--- config.mk ---
export PLATFORM = ihp-sg13g2
export DESIGN_NAME = quad_dec
export DESIGN_NICKNAME = d
export VERILOG_FILES = /design/src/rtl/quad_dec.sv
export SDC_FILE = /design/constraint.sdc
export NUM_CORES = 1
export LEC_CHECK = 0
export BUFFER_PORTS_ARGS = -buffer_cell sg13g2_buf_2
export CAP_MARGIN = 20
export CORE_MARGIN = 22
export CORE_UTILIZATION = 25
export DETAILED_ROUTE_END_ITERATION = 8
export SYNTH_ARGS = -nofsm -noshare
export SYNTH_HDL_FRONTEND = slang
export SYNTH_SLANG_ARGS = --single-unit
--- constraint.sdc ---
create_clock -name clk -period 2.3 [get_ports clk]
set_clock_uncertainty 0.1 [all_clocks]
set_input_delay 0.115 -clock clk [delete_from_list [all_inputs] [get_ports clk]]
set_output_delay 0.115 -clock clk [all_outputs]
set_load 0.03 [all_outputs]
--- src/rtl/quad_dec.sv ---
// rtl/quad_dec.sv - x4 quadrature decoder with input filtering, index and snapshot capture
// Sync + glitch filter on A/B/Z, Gray decode into a wrapping signed position counter.
module quad_dec #(
  parameter int CNT_WIDTH = 32,
  parameter int FILT_LEN  = 4
) (
  input  logic                 clk,
  input  logic                 sclr,
  input  logic                 A,
  input  logic                 B,
  input  logic                 Z,
  input  logic                 clr,
  input  logic                 snapshot,
  output logic [CNT_WIDTH-1:0] count,
  output logic [CNT_WIDTH-1:0] count_snap,
  output logic [CNT_WIDTH-1:0] index_pos,
  output logic                 step,
  output logic                 dir,
  output logic                 changed,
  output logic                 err,
  output logic                 z_flag
);

  localparam int FW = (FILT_LEN > 1) ? $clog2(FILT_LEN) : 1;
  localparam logic [FW-1:0] FLAST = FW'(FILT_LEN - 1);
  localparam logic [CNT_WIDTH-1:0] ONE = CNT_WIDTH'(1);

  typedef enum logic {ST_ARM, ST_RUN} state_t;

  state_t               state, state_nxt;
  logic [1:0]           arm_cnt, arm_cnt_nxt;
  logic [2:0]           s1, s2, f, p;   // bit 0 = A, 1 = B, 2 = Z
  logic [FW-1:0]        fcnt [3];
  logic                 run, a_chg, b_chg, mv, illegal, fwd;
  logic                 do_step, do_err, z_rise;
  logic [CNT_WIDTH-1:0] count_nxt;

  always_ff @(posedge clk) begin
    if (sclr) begin
      state   <= ST_ARM;
      arm_cnt <= '0;
    end else begin
      state   <= state_nxt;
      arm_cnt <= arm_cnt_nxt;
    end
  end

  always_comb begin
    state_nxt   = state;
    arm_cnt_nxt = '0;
    case (state)
      ST_ARM: begin
        arm_cnt_nxt = arm_cnt + 2'd1;
        if (arm_cnt == 2'd2) state_nxt = ST_RUN;
      end
      ST_RUN:  state_nxt = ST_RUN;
      default: state_nxt = ST_ARM;
    endcase
  end

  // Forward order is 00->01->11->10; for a single-bit change, old A xor new B marks forward.
  always_comb begin
    run       = (state == ST_RUN);
    a_chg     = p[0] ^ f[0];
    b_chg     = p[1] ^ f[1];
    mv        = a_chg ^ b_chg;
    illegal   = a_chg & b_chg;
    fwd       = p[0] ^ f[1];
    do_step   = run & mv;
    do_err    = run & illegal;
    z_rise    = run & ~p[2] & f[2];
    count_nxt = count;
    if (do_step) count_nxt = fwd ? count + ONE : count - ONE;
    if (clr) count_nxt = '0;
  end

  always_ff @(posedge clk) begin
    if (sclr) begin
      s1         <= '0;
      s2         <= '0;
      f          <= '0;
      p          <= '0;
      for (int i = 0; i < 3; i++) fcnt[i] <= '0;
      count      <= '0;
      count_snap <= '0;
      index_pos  <= '0;
      step       <= 1'b0;
      dir        <= 1'b0;
      changed    <= 1'b0;
      err        <= 1'b0;
      z_flag     <= 1'b0;
    end else begin
      s1 <= {Z, B, A};
      s2 <= s1;
      if (!run) begin
        // Absorb whatever level the inputs hold so nothing decodes on the way out of ARM.
        f <= s2;
        p <= s2;
        for (int i = 0; i < 3; i++) fcnt[i] <= '0;
      end else begin
        p <= f;
        for (int i = 0; i < 3; i++) begin
          if (s2[i] == f[i]) begin
            fcnt[i] <= '0;
          end else if (fcnt[i] == FLAST) begin
            f[i]    <= s2[i];
            fcnt[i] <= '0;
          end else begin
            fcnt[i] <= fcnt[i] + FW'(1);
          end
        end
      end

      step  <= do_step;
      if (do_step) dir <= fwd;
      count <= count_nxt;

      if (clr)         err <= 1'b0;
      else if (do_err) err <= 1'b1;

      if (z_rise) index_pos <= count_nxt;
      if (clr)         z_flag <= 1'b0;
      else if (z_rise) z_flag <= 1'b1;

      if (snapshot) count_snap <= count;
      if (do_step)       changed <= 1'b1;
      else if (snapshot) changed <= 1'b0;
    end
  end

endmodule
==> results of run 1 <==
==> per-layer routing <==
| layer | track usage [%] | vias to the layer above |
|---|---|---|
| Metal5 | 0 | - |
| Metal1 | - | 3019 |
| Metal2 | 13.7 | 2543 |
| Metal3 | 8.92 | 116 |
| Metal4 | 0.166 | 0 |
==> worst max path at each step <==
stage | endpoint | slack (ps) | cells after the start | startpoint
finish | index_pos[26] | 210 | 9 | f[1]
global route | index_pos[26] | 9 | 9 | f[1]
CTS | index_pos[29] | 240 | 7 | f[1]
detailed placement | index_pos[25] | 250 | 9 | f[1]
global placement | index_pos[25] | 300 | 9 | f[1]
floorplan | index_pos[29] | 580 | 10 | count[0]
==> synthesized netlist by cell type <==
| cell | instances | area (sq um) |
|---|---|---|
| nor3_1 | 23 | 209 |
| and3_1 | 2 | 25.4 |
| xnor2_1 | 29 | 421 |
| and2_1 | 14 | 127 |
| nand4_1 | 20 | 218 |
| a221oi_1 | 3 | 43.5 |
| a21o_1 | 2 | 25.4 |
| a21oi_1 | 63 | 572 |
| dfrbpq_1 | 122 | 5980 |
| a22oi_1 | 13 | 141 |
| nor2_1 | 64 | 464 |
| mux2_1 | 13 | 236 |
| nand2b_1 | 42 | 381 |
| buf_8 | 3 | 70.8 |
| nor4_1 | 14 | 152 |
| or4_1 | 7 | 102 |
| nor2b_1 | 18 | 163 |
| buf_4 | 11 | 160 |
| buf_2 | 10 | 90.7 |
| buf_1 | 46 | 334 |
| or3_1 | 12 | 152 |
| nand3b_1 | 5 | 63.5 |
| nand2_1 | 92 | 668 |
| and4_1 | 5 | 72.6 |
| inv_1 | 6 | 32.7 |
| xor2_1 | 13 | 189 |
| tiehi | 1 | 7.26 |
| nand3_1 | 15 | 136 |
| or2_1 | 7 | 63.5 |
| o21ai_1 | 42 | 381 |
| nand2b_2 | 1 | 14.5 |
==> flip-flops by register name, indices dropped and copies added, names as in the netlist, 2 cells and up <==
signal      cells
fcnt            6
f               3
index_pos      32
s2              3
count          32
s1              3
arm_cnt         2
count_snap     32
p               3
==> where the power goes <==
| part | switching, mW | internal, mW |
|---|---|---|
| sequential | 0.0204 | 2.91 |
| clock | 0.821 | 2.07 |
| combinational | 0.212 | 0.147 |
==> kinds of logic (layout without fill, tap and decap cells) <==
logic type	after synthesis	after routing	synth area share, %
AO/OA/AOI/OAI	123	123	9.94
XOR/XNOR	42	42	5.21
buffers and inverters	76	255	5.88
flip-flops	122	122	51.1
multiplexers	13	13	2.02
other	1	122	0.0621
AND/OR/NAND/NOR	341	341	25.8
==> repair_timing <==
| item | CTS | global route |
|---|---|---|
| hold endpoints to repair | 17 | 0 |
| endpoints found under the setup margin | 0 | 1 |
| hold buffers | 9 | 0 |
| setup buffers | 0 | 0 |
==> area by class of cell <==
cell class / instances / area (sq um) / share of cell area, %
sequential: 122 / 5980 / 39.5
inverter: 6 / 32.7 / 0.216
multi-input combinational: 519 / 5020 / 33.2
tie: 122 / 885 / 5.85
clock inverter: 6 / 32.7 / 0.216
timing repair buffer: 194 / 1690 / 11.2
clock buffer: 49 / 1500 / 9.93
==> worst register-to-register path, delay by kind of cell, from the launching register on <==
family / cells / stage delay (ps)
AOI/OAI and AO/OA: 3 / 550
buffers and inverters: 2 / 430
xor gates and xnor gates: 2 / 350
and+or+nand+nor: 2 / 270
DFF: 1 / 260
==> metrics by stage <==
step | hold WS [ps] | utilization (%) | setup WS (ps) | power, mW | area [sq um]
global route | 168 | 32.5 | 8.62 | 6.39 | 15100
detailed placement | 151 | 28.9 | 247 | 3.30 | 13500
global placement | 151 | 28.9 | 303 | 3.30 | 13500
finish | 158 | 32.5 | 212 | 6.18 | 15100
floorplan | 105 | - | 576 | 3.22 | 12600
CTS | 157 | 32.5 | 244 | 6.22 | 15100
==> reports/results.ini, run 1 <==
[status]
status=complete, but fails checks
failed_checks=fanout limit

[routing]
drt-total-wl_microns=28300
wl_metal4_microns=728
metal2_length_microns=15000
drt_iter0_drc=366
wire_per_inst_microns=27.8
highest_layer=Metal4
vias=5678
drc=0
antenna_left=0
wl_metal3_microns=12600
vias_per_cell=5.58
firstDrtPassIters=4

[synthesis]
ys_seq_area_share_pct=51.1
synth_area_per_cell_sq_um=16.3
syn_inst=718
syn-cell-area_sq_um=11700
ys.warnings.count=1
ys_ff_latch=122
synthDistinctLibCells=31

[clocking]
cts-root-buf=buf_8
cts_buffers=49
insertion_delay_ps=380
htree_levels=5
cts_tree=built
cts.clk_slew.worst_paths_ps=30
cts_resized=0
cts_sinks=122
clk_path_buf_depth=3

[place]
globalplace.congestion=0.515
dp.cells=954
port_buffers=107
dp_hpwl_microns=22600

[die]
die-area_sq_um=67700
io_pins=108
die_x_microns=260
core_area_sq_um=46500
die_h_microns=260
floorplan.initialDensity_pct=25.1
std_cell_rows=57
nWellTaps=0

[sta]
min_period_over_period_pct=90.8
rsz0062_at_grt=no
layout_min_cycle_time_ps=2090
setup_viol=0
slew_headroom_pct=80.5
worstMarginPinSlew_ps=489
fin_setup_tns_ps=0
max_clock_freq_mhz=479
slew_viol_final=0
drv_fanout=1
hold_violations=0

[setup_path]
crit_family=compound AO/OA/AOI/OAI gates
start_kind=register
crit_slowest_cell=a221oi_1
crit_chain=xnor2_1, buf_1, nand2_1, a221oi_1, buf_1, nand4_1, a21oi_1, xnor2_1, o21ai_1
arrival_ps=2210
reg2reg_slack_ps=210
reg2reg_depth=9
criticalPathCategory=reg2reg
reg2reg_to=index_pos[26]
crit_path_max_fanout=8
cp.required_ps=2420
critPathMaxStageDelay_ps=320
r2r-start=f[1]
end_kind=register
timing.critical_path.buf_inv=2

[worst_hold_path]
whs_path_depth=1
hp-start=s1[2]
whs_endpoint=s2[2]
hold_path.class=reg2reg

[grt]
grt.total_usage_pct=5.56
overflow=0
grt_pass1_vias=5928
grt_max_degree=17
grt_pass1_wl_microns=42600
antenna_found_initial=0

[layout]
drive_gt1_share_pct=15.7
final_cells=1018
antennaDiodeCount=0
area_growth_pct=29.5
fin_nets=1021
fillers=3114
layout_common_cells=dfrbpq_1 (122), tiehi (122), buf_2 (110)

[power_and_ir_drop]
irDropWorstVdd_v=0.00587
p_per_area_nw_per_um2=408
p_leak_nw=2030

[job]
maxCapViolCount=0

(Power assumes the default switching activity.)
==> inputs of run 2 (changes only) <==
Settings changed: CORE_UTILIZATION 25 to 50, PLACE_DENSITY set to 0.73.
==> run 2 against run 1 <==
  * Final area increased by 0.17%
  * Clock power about the same
  * Total power about the same
  * Worst hold slack got worse by 1.5 ps
  * Sequential cell count unchanged
  * Combinational power about the same
  * Wire length decreased by 11%
  * Utilization increased by 33 points
  * The run still ends with fanout limit unresolved
  * Critical path depth unchanged
==> reports/results.ini, run 2 (same netlist as run 1, synthesis figures left out) <==
[clocking]
cts_buffers=49
cts.clk_slew.worst_paths_ps=30
cts_tree=built
cts_sinks=122
cts-root-buf=buf_8
insertion_delay_ps=370
cts_resized=0
htree_levels=5
clk_path_buf_depth=3

[setup_path]
reg2reg_to=count[30]
crit_slowest_cell=xnor2_1
reg2reg_slack_ps=240
cp.required_ps=2450
reg2reg_depth=9
arrival_ps=2210
critPathMaxStageDelay_ps=280
start_kind=register
crit_path_max_fanout=7
criticalPathCategory=reg2reg
r2r-start=f[1]
crit_chain=xnor2_1, buf_1, buf_1, nand3_1, a22oi_1, o21ai_1, nand2b_2, mux2_1, mux2_1
end_kind=register

[routing]
vias=5642
drt_iter0_drc=317
drt-total-wl_microns=25100
drc=0
firstDrtPassIters=4
vias_per_cell=5.53
antenna_left=0
wire_per_inst_microns=24.6

[worst_hold_path]
whs_endpoint=s2[2]
whs_path_depth=1
hp-start=s1[2]
hold_path.class=reg2reg

[power_and_ir_drop]
p_leak_nw=585
irDropWorstVdd_v=0.0186
p_per_area_nw_per_um2=407
p_total_mw=6.18

[die]
std_cell_rows=40
die-area_sq_um=38800
core_area_sq_um=23100
die_x_microns=197
die_h_microns=197
nWellTaps=0
floorplan.initialDensity_pct=50.7
io_pins=108

[sta]
worstMarginPinSlew_ps=499
hold_violations=0
slew_headroom_pct=80.1
rsz0062_at_grt=no
max_clock_freq_mhz=485
setup_viol=0
min_period_over_period_pct=89.6
slew_viol_final=0
drv_fanout=1
layout_min_cycle_time_ps=2060
fin_setup_tns_ps=0

[layout]
area_growth_pct=29.7
antennaDiodeCount=0
drive_gt1_share_pct=15.9
top_regs=count: 32 flops, count_snap: 32 flops, index_pos: 32 flops
fillers=1180
fin_nets=1024
layout_common_cells=dfrbpq_1 (122), tiehi (122), buf_2 (112)

[grt]
overflow=0
grt_pass1_vias=5805
grt_max_degree=17
grt_pass1_wl_microns=38900
antenna_found_initial=0
grt.total_usage_pct=8.68

[place]
globalplace.congestion=0.547
port_buffers=107
dp_hpwl_microns=19100

[job]
maxCapViolCount=0

[status]
failed_checks=fanout limit
status=complete, but fails checks

==> run 2: cell type report <==
type / instances / area [sq um] / area share (%)
Timing Repair Buffer: 197 / 1710 / 11.3
Tie cell: 122 / 885 / 5.84
Sequential cell: 122 / 5980 / 39.4
Inverter: 6 / 32.7 / 0.215
Multi-Input combinational cell: 519 / 5020 / 33.1
Clock buffer: 49 / 1500 / 9.92
Clock inverter: 6 / 32.7 / 0.215
==> run 2: through the flow <==
stage / instances / cell area [sq um] / hold slack, ps / setup slack, ps / utilization, %
6_report: 1021 / 15200 / 156 / 238 / 65.7
5_1_grt: 1021 / 15200 / 170 / 107 / 65.7
4_1_cts: 1017 / 15100 / 157 / 251 / 65.6
3_5_place_dp: 953 / 13500 / 151 / 266 / 58.3
3_3_place_gp: 953 / 13500 / 149 / 321 / 58.3
2_1_floorplan: 839 / 12600 / 105 / 576 / -
==> run 2: layer usage <==
metal | track usage [%] | share of wire, % | vias up | routed length [microns]
Metal1 | - | - | 3013 | -
Metal2 | 21.8 | 53 | 2489 | 13400
Metal3 | 13.7 | 44 | 140 | 11000
Metal4 | 0.103 | 2.9 | 0 | 721
Metal5 | 0 | 0 | - | 0
==> run 2: how the worst max path moves through the flow <==
stage	startpoint	endpoint	slack, ps
6_report	f[1]	count[30]	240
5_1_grt	f[1]	count[30]	110
4_1_cts	f[1]	index_pos[26]	250
3_5_place_dp	f[1]	index_pos[26]	270
3_3_place_gp	f[1]	index_pos[24]	320
2_1_floorplan	count[0]	index_pos[29]	580
==> run 2: repair_timing <==
| item | 4_1_cts | 5_1_grt |
|---|---|---|
| hold endpoints to repair | 20 | 0 |
| hold buffers | 9 | 0 |
| setup endpoints to repair | 0 | 2 |
| setup buffers | 0 | 4 |
==> run 2: worst max-delay path: cells and delay by family (launching register included) <==
kind                   cells  cell delay [ps]
AO/OA/AOI/OAI              2              360
XOR/XNOR                   1              280
buffers and inverters      2              380
flip-flops                 1              260
multiplexers               2              320
AND/OR/NAND/NOR            2              230
==> run 2: power by group <==
group / switching (mW) / internal (mW)
Combinational: 0.211 / 0.149
Clock: 0.819 / 2.06
Sequential: 0.0200 / 2.91
Total: 1.05 / 5.13
==> inputs of run 3 (changes only) <==
Settings changed: GPL_TIMING_DRIVEN set to 0.
==> run 3 against run 2 <==
  * First-iteration DRC count is the same
  * Highest routed layer is now Metal5
  * Largest cell class unchanged
  * Combinational power up 11%
  * Via count grew 6.3%
  * The flow still finishes with violations (fanout limit)
  * Final area rose by 2.7%
  * Critical path type unchanged
  * Sequential power barely moved
  * Setup slack worse by 110 ps
  * Register-to-register slack lost 110 ps
  * Non-clock buffer count increased by 39
  * Final cell count rose by 3.8%
==> reports/results.ini, run 3 (same netlist as run 1, synthesis figures left out) <==
[die]
core_area_sq_um=23100
die-area_sq_um=38800
io_pins=108
floorplan.initialDensity_pct=50.7
std_cell_rows=40
die_h_microns=197
nWellTaps=0
die_x_microns=197

[sta]
slew_headroom_pct=83.6
layout_min_cycle_time_ps=2170
hold_violations=0
min_period_over_period_pct=94.2
worstMarginPinSlew_ps=411
whs_ps=156
rsz0062_at_grt=yes
max_clock_freq_mhz=461
fin_ws_ps=133
drv_fanout=1
slew_viol_final=0
setup_viol=0
fin_setup_tns_ps=0

[layout]
area_growth_pct=33.2
final_cell_area_sq_um=15600
utilization_pct=67.5
layout_common_cells=dfrbpq_1 (122), tiehi (122), buf_2 (119)
top_regs=count: 32 flops, count_snap: 32 flops, index_pos: 32 flops
fin_nets=1063
final_cells=1060
drive_gt1_share_pct=17.4
antennaDiodeCount=0

[grt]
grt_pass1_vias=6192
grt_max_degree=17
overflow=0
grt.total_usage_pct=9.59
grt_pass1_wl_microns=42000
antenna_found_initial=0

[routing]
drt-total-wl_microns=27400
wl_metal3_microns=12300
drt_iter0_drc=317
firstDrtPassIters=4
vias=5998
antenna_left=0
metal2_length_microns=13800
wire_per_inst_microns=25.9
vias_per_cell=5.66
wl_metal4_microns=1320
drc=0

[setup_path]
start_kind=register
criticalPathCategory=reg2reg
crit_path_max_fanout=8
cp.required_ps=2440
arrival_ps=2310
end_kind=register

[clocking]
cts_tree=built
cts_buffers=49
cts-root-buf=buf_8
clk_path_buf_depth=3
insertion_delay_ps=370
htree_levels=5
cts.clk_slew.worst_paths_ps=30
cts_sinks=122

[place]
placed_area_sq_um=13900
dp.cells=997
globalplace.congestion=0.538
dp_slack_ps=-82.9
port_buffers=105
dp_hpwl_microns=21600

[power_and_ir_drop]
p_total_mw=6.20
p_per_area_nw_per_um2=398
p_leak_nw=575
irDropWorstVdd_v=0.0186

[status]
status=complete, but fails checks
failed_checks=fanout limit

[worst_hold_path]
hold_path.class=reg2reg

[job]
maxCapViolCount=0

[run 3: changes by cell type in the layout (fill, tap and decap cells not counted)]
cell and delta:
buf_4 +11, dlygate4sd3_1 -3, buf_8 +3, buf_1 +21, buf_2 +7, nor4_2 +1
nor4_1 -1
[run 3: power by group]
group	total (mW)	switching, mW	internal [mW]
Clock	2.87	0.808	2.07
Sequential	2.93	0.0125	2.91
Combinational	0.399	0.237	0.163
[run 3: timing repair]
item,CTS,global route
hold buffers,6,0
hold endpoints to repair,13,0
setup endpoints to repair,14,29
gates resized for setup,0,5
setup buffers,1,1
pin swaps,0,1
[run 3: worst max-delay path, stage by stage, from the launching register on]
cell,delay [ps]
dfrbpq_1,210
buf_1,140
buf_1,190
and3_1,160
a22oi_1,130
a221oi_1,220
buf_4,140
buf_1,170
o21ai_1,150
a22oi_1,140
xor2_1,190
o21ai_1,90
[run 3: worst paths after layout]
check | from | end | slack [ps] | cells past startpoint
worst max-delay path | count[6] | index_pos[31] | 130 | 11
worst min-delay path | s1[0] | s2[0] | 160 | 1
worst max register to register | count[6] | index_pos[31] | 130 | 11
worst min register to register | s1[0] | s2[0] | 160 | 1
[run 3: area by class of cell]
class,count,area [sq um]
buffer,70,655
inverter,6,32.7
fill,1128,7500
sequential,122,5980
timing repair buffer,166,1460
clock inverter,6,32.7
clock buffer,49,1500
multi-input combinational,519,5030
tie,122,885
[run 3: routing by layer]
metal   share of wire [%]  track usage, %  vias up
Metal2                 50            23.6     2686
Metal5              0.040               0        -
Metal3                 45            15.4      208
Metal1                  -               -     3100
Metal4                4.8           0.333        4
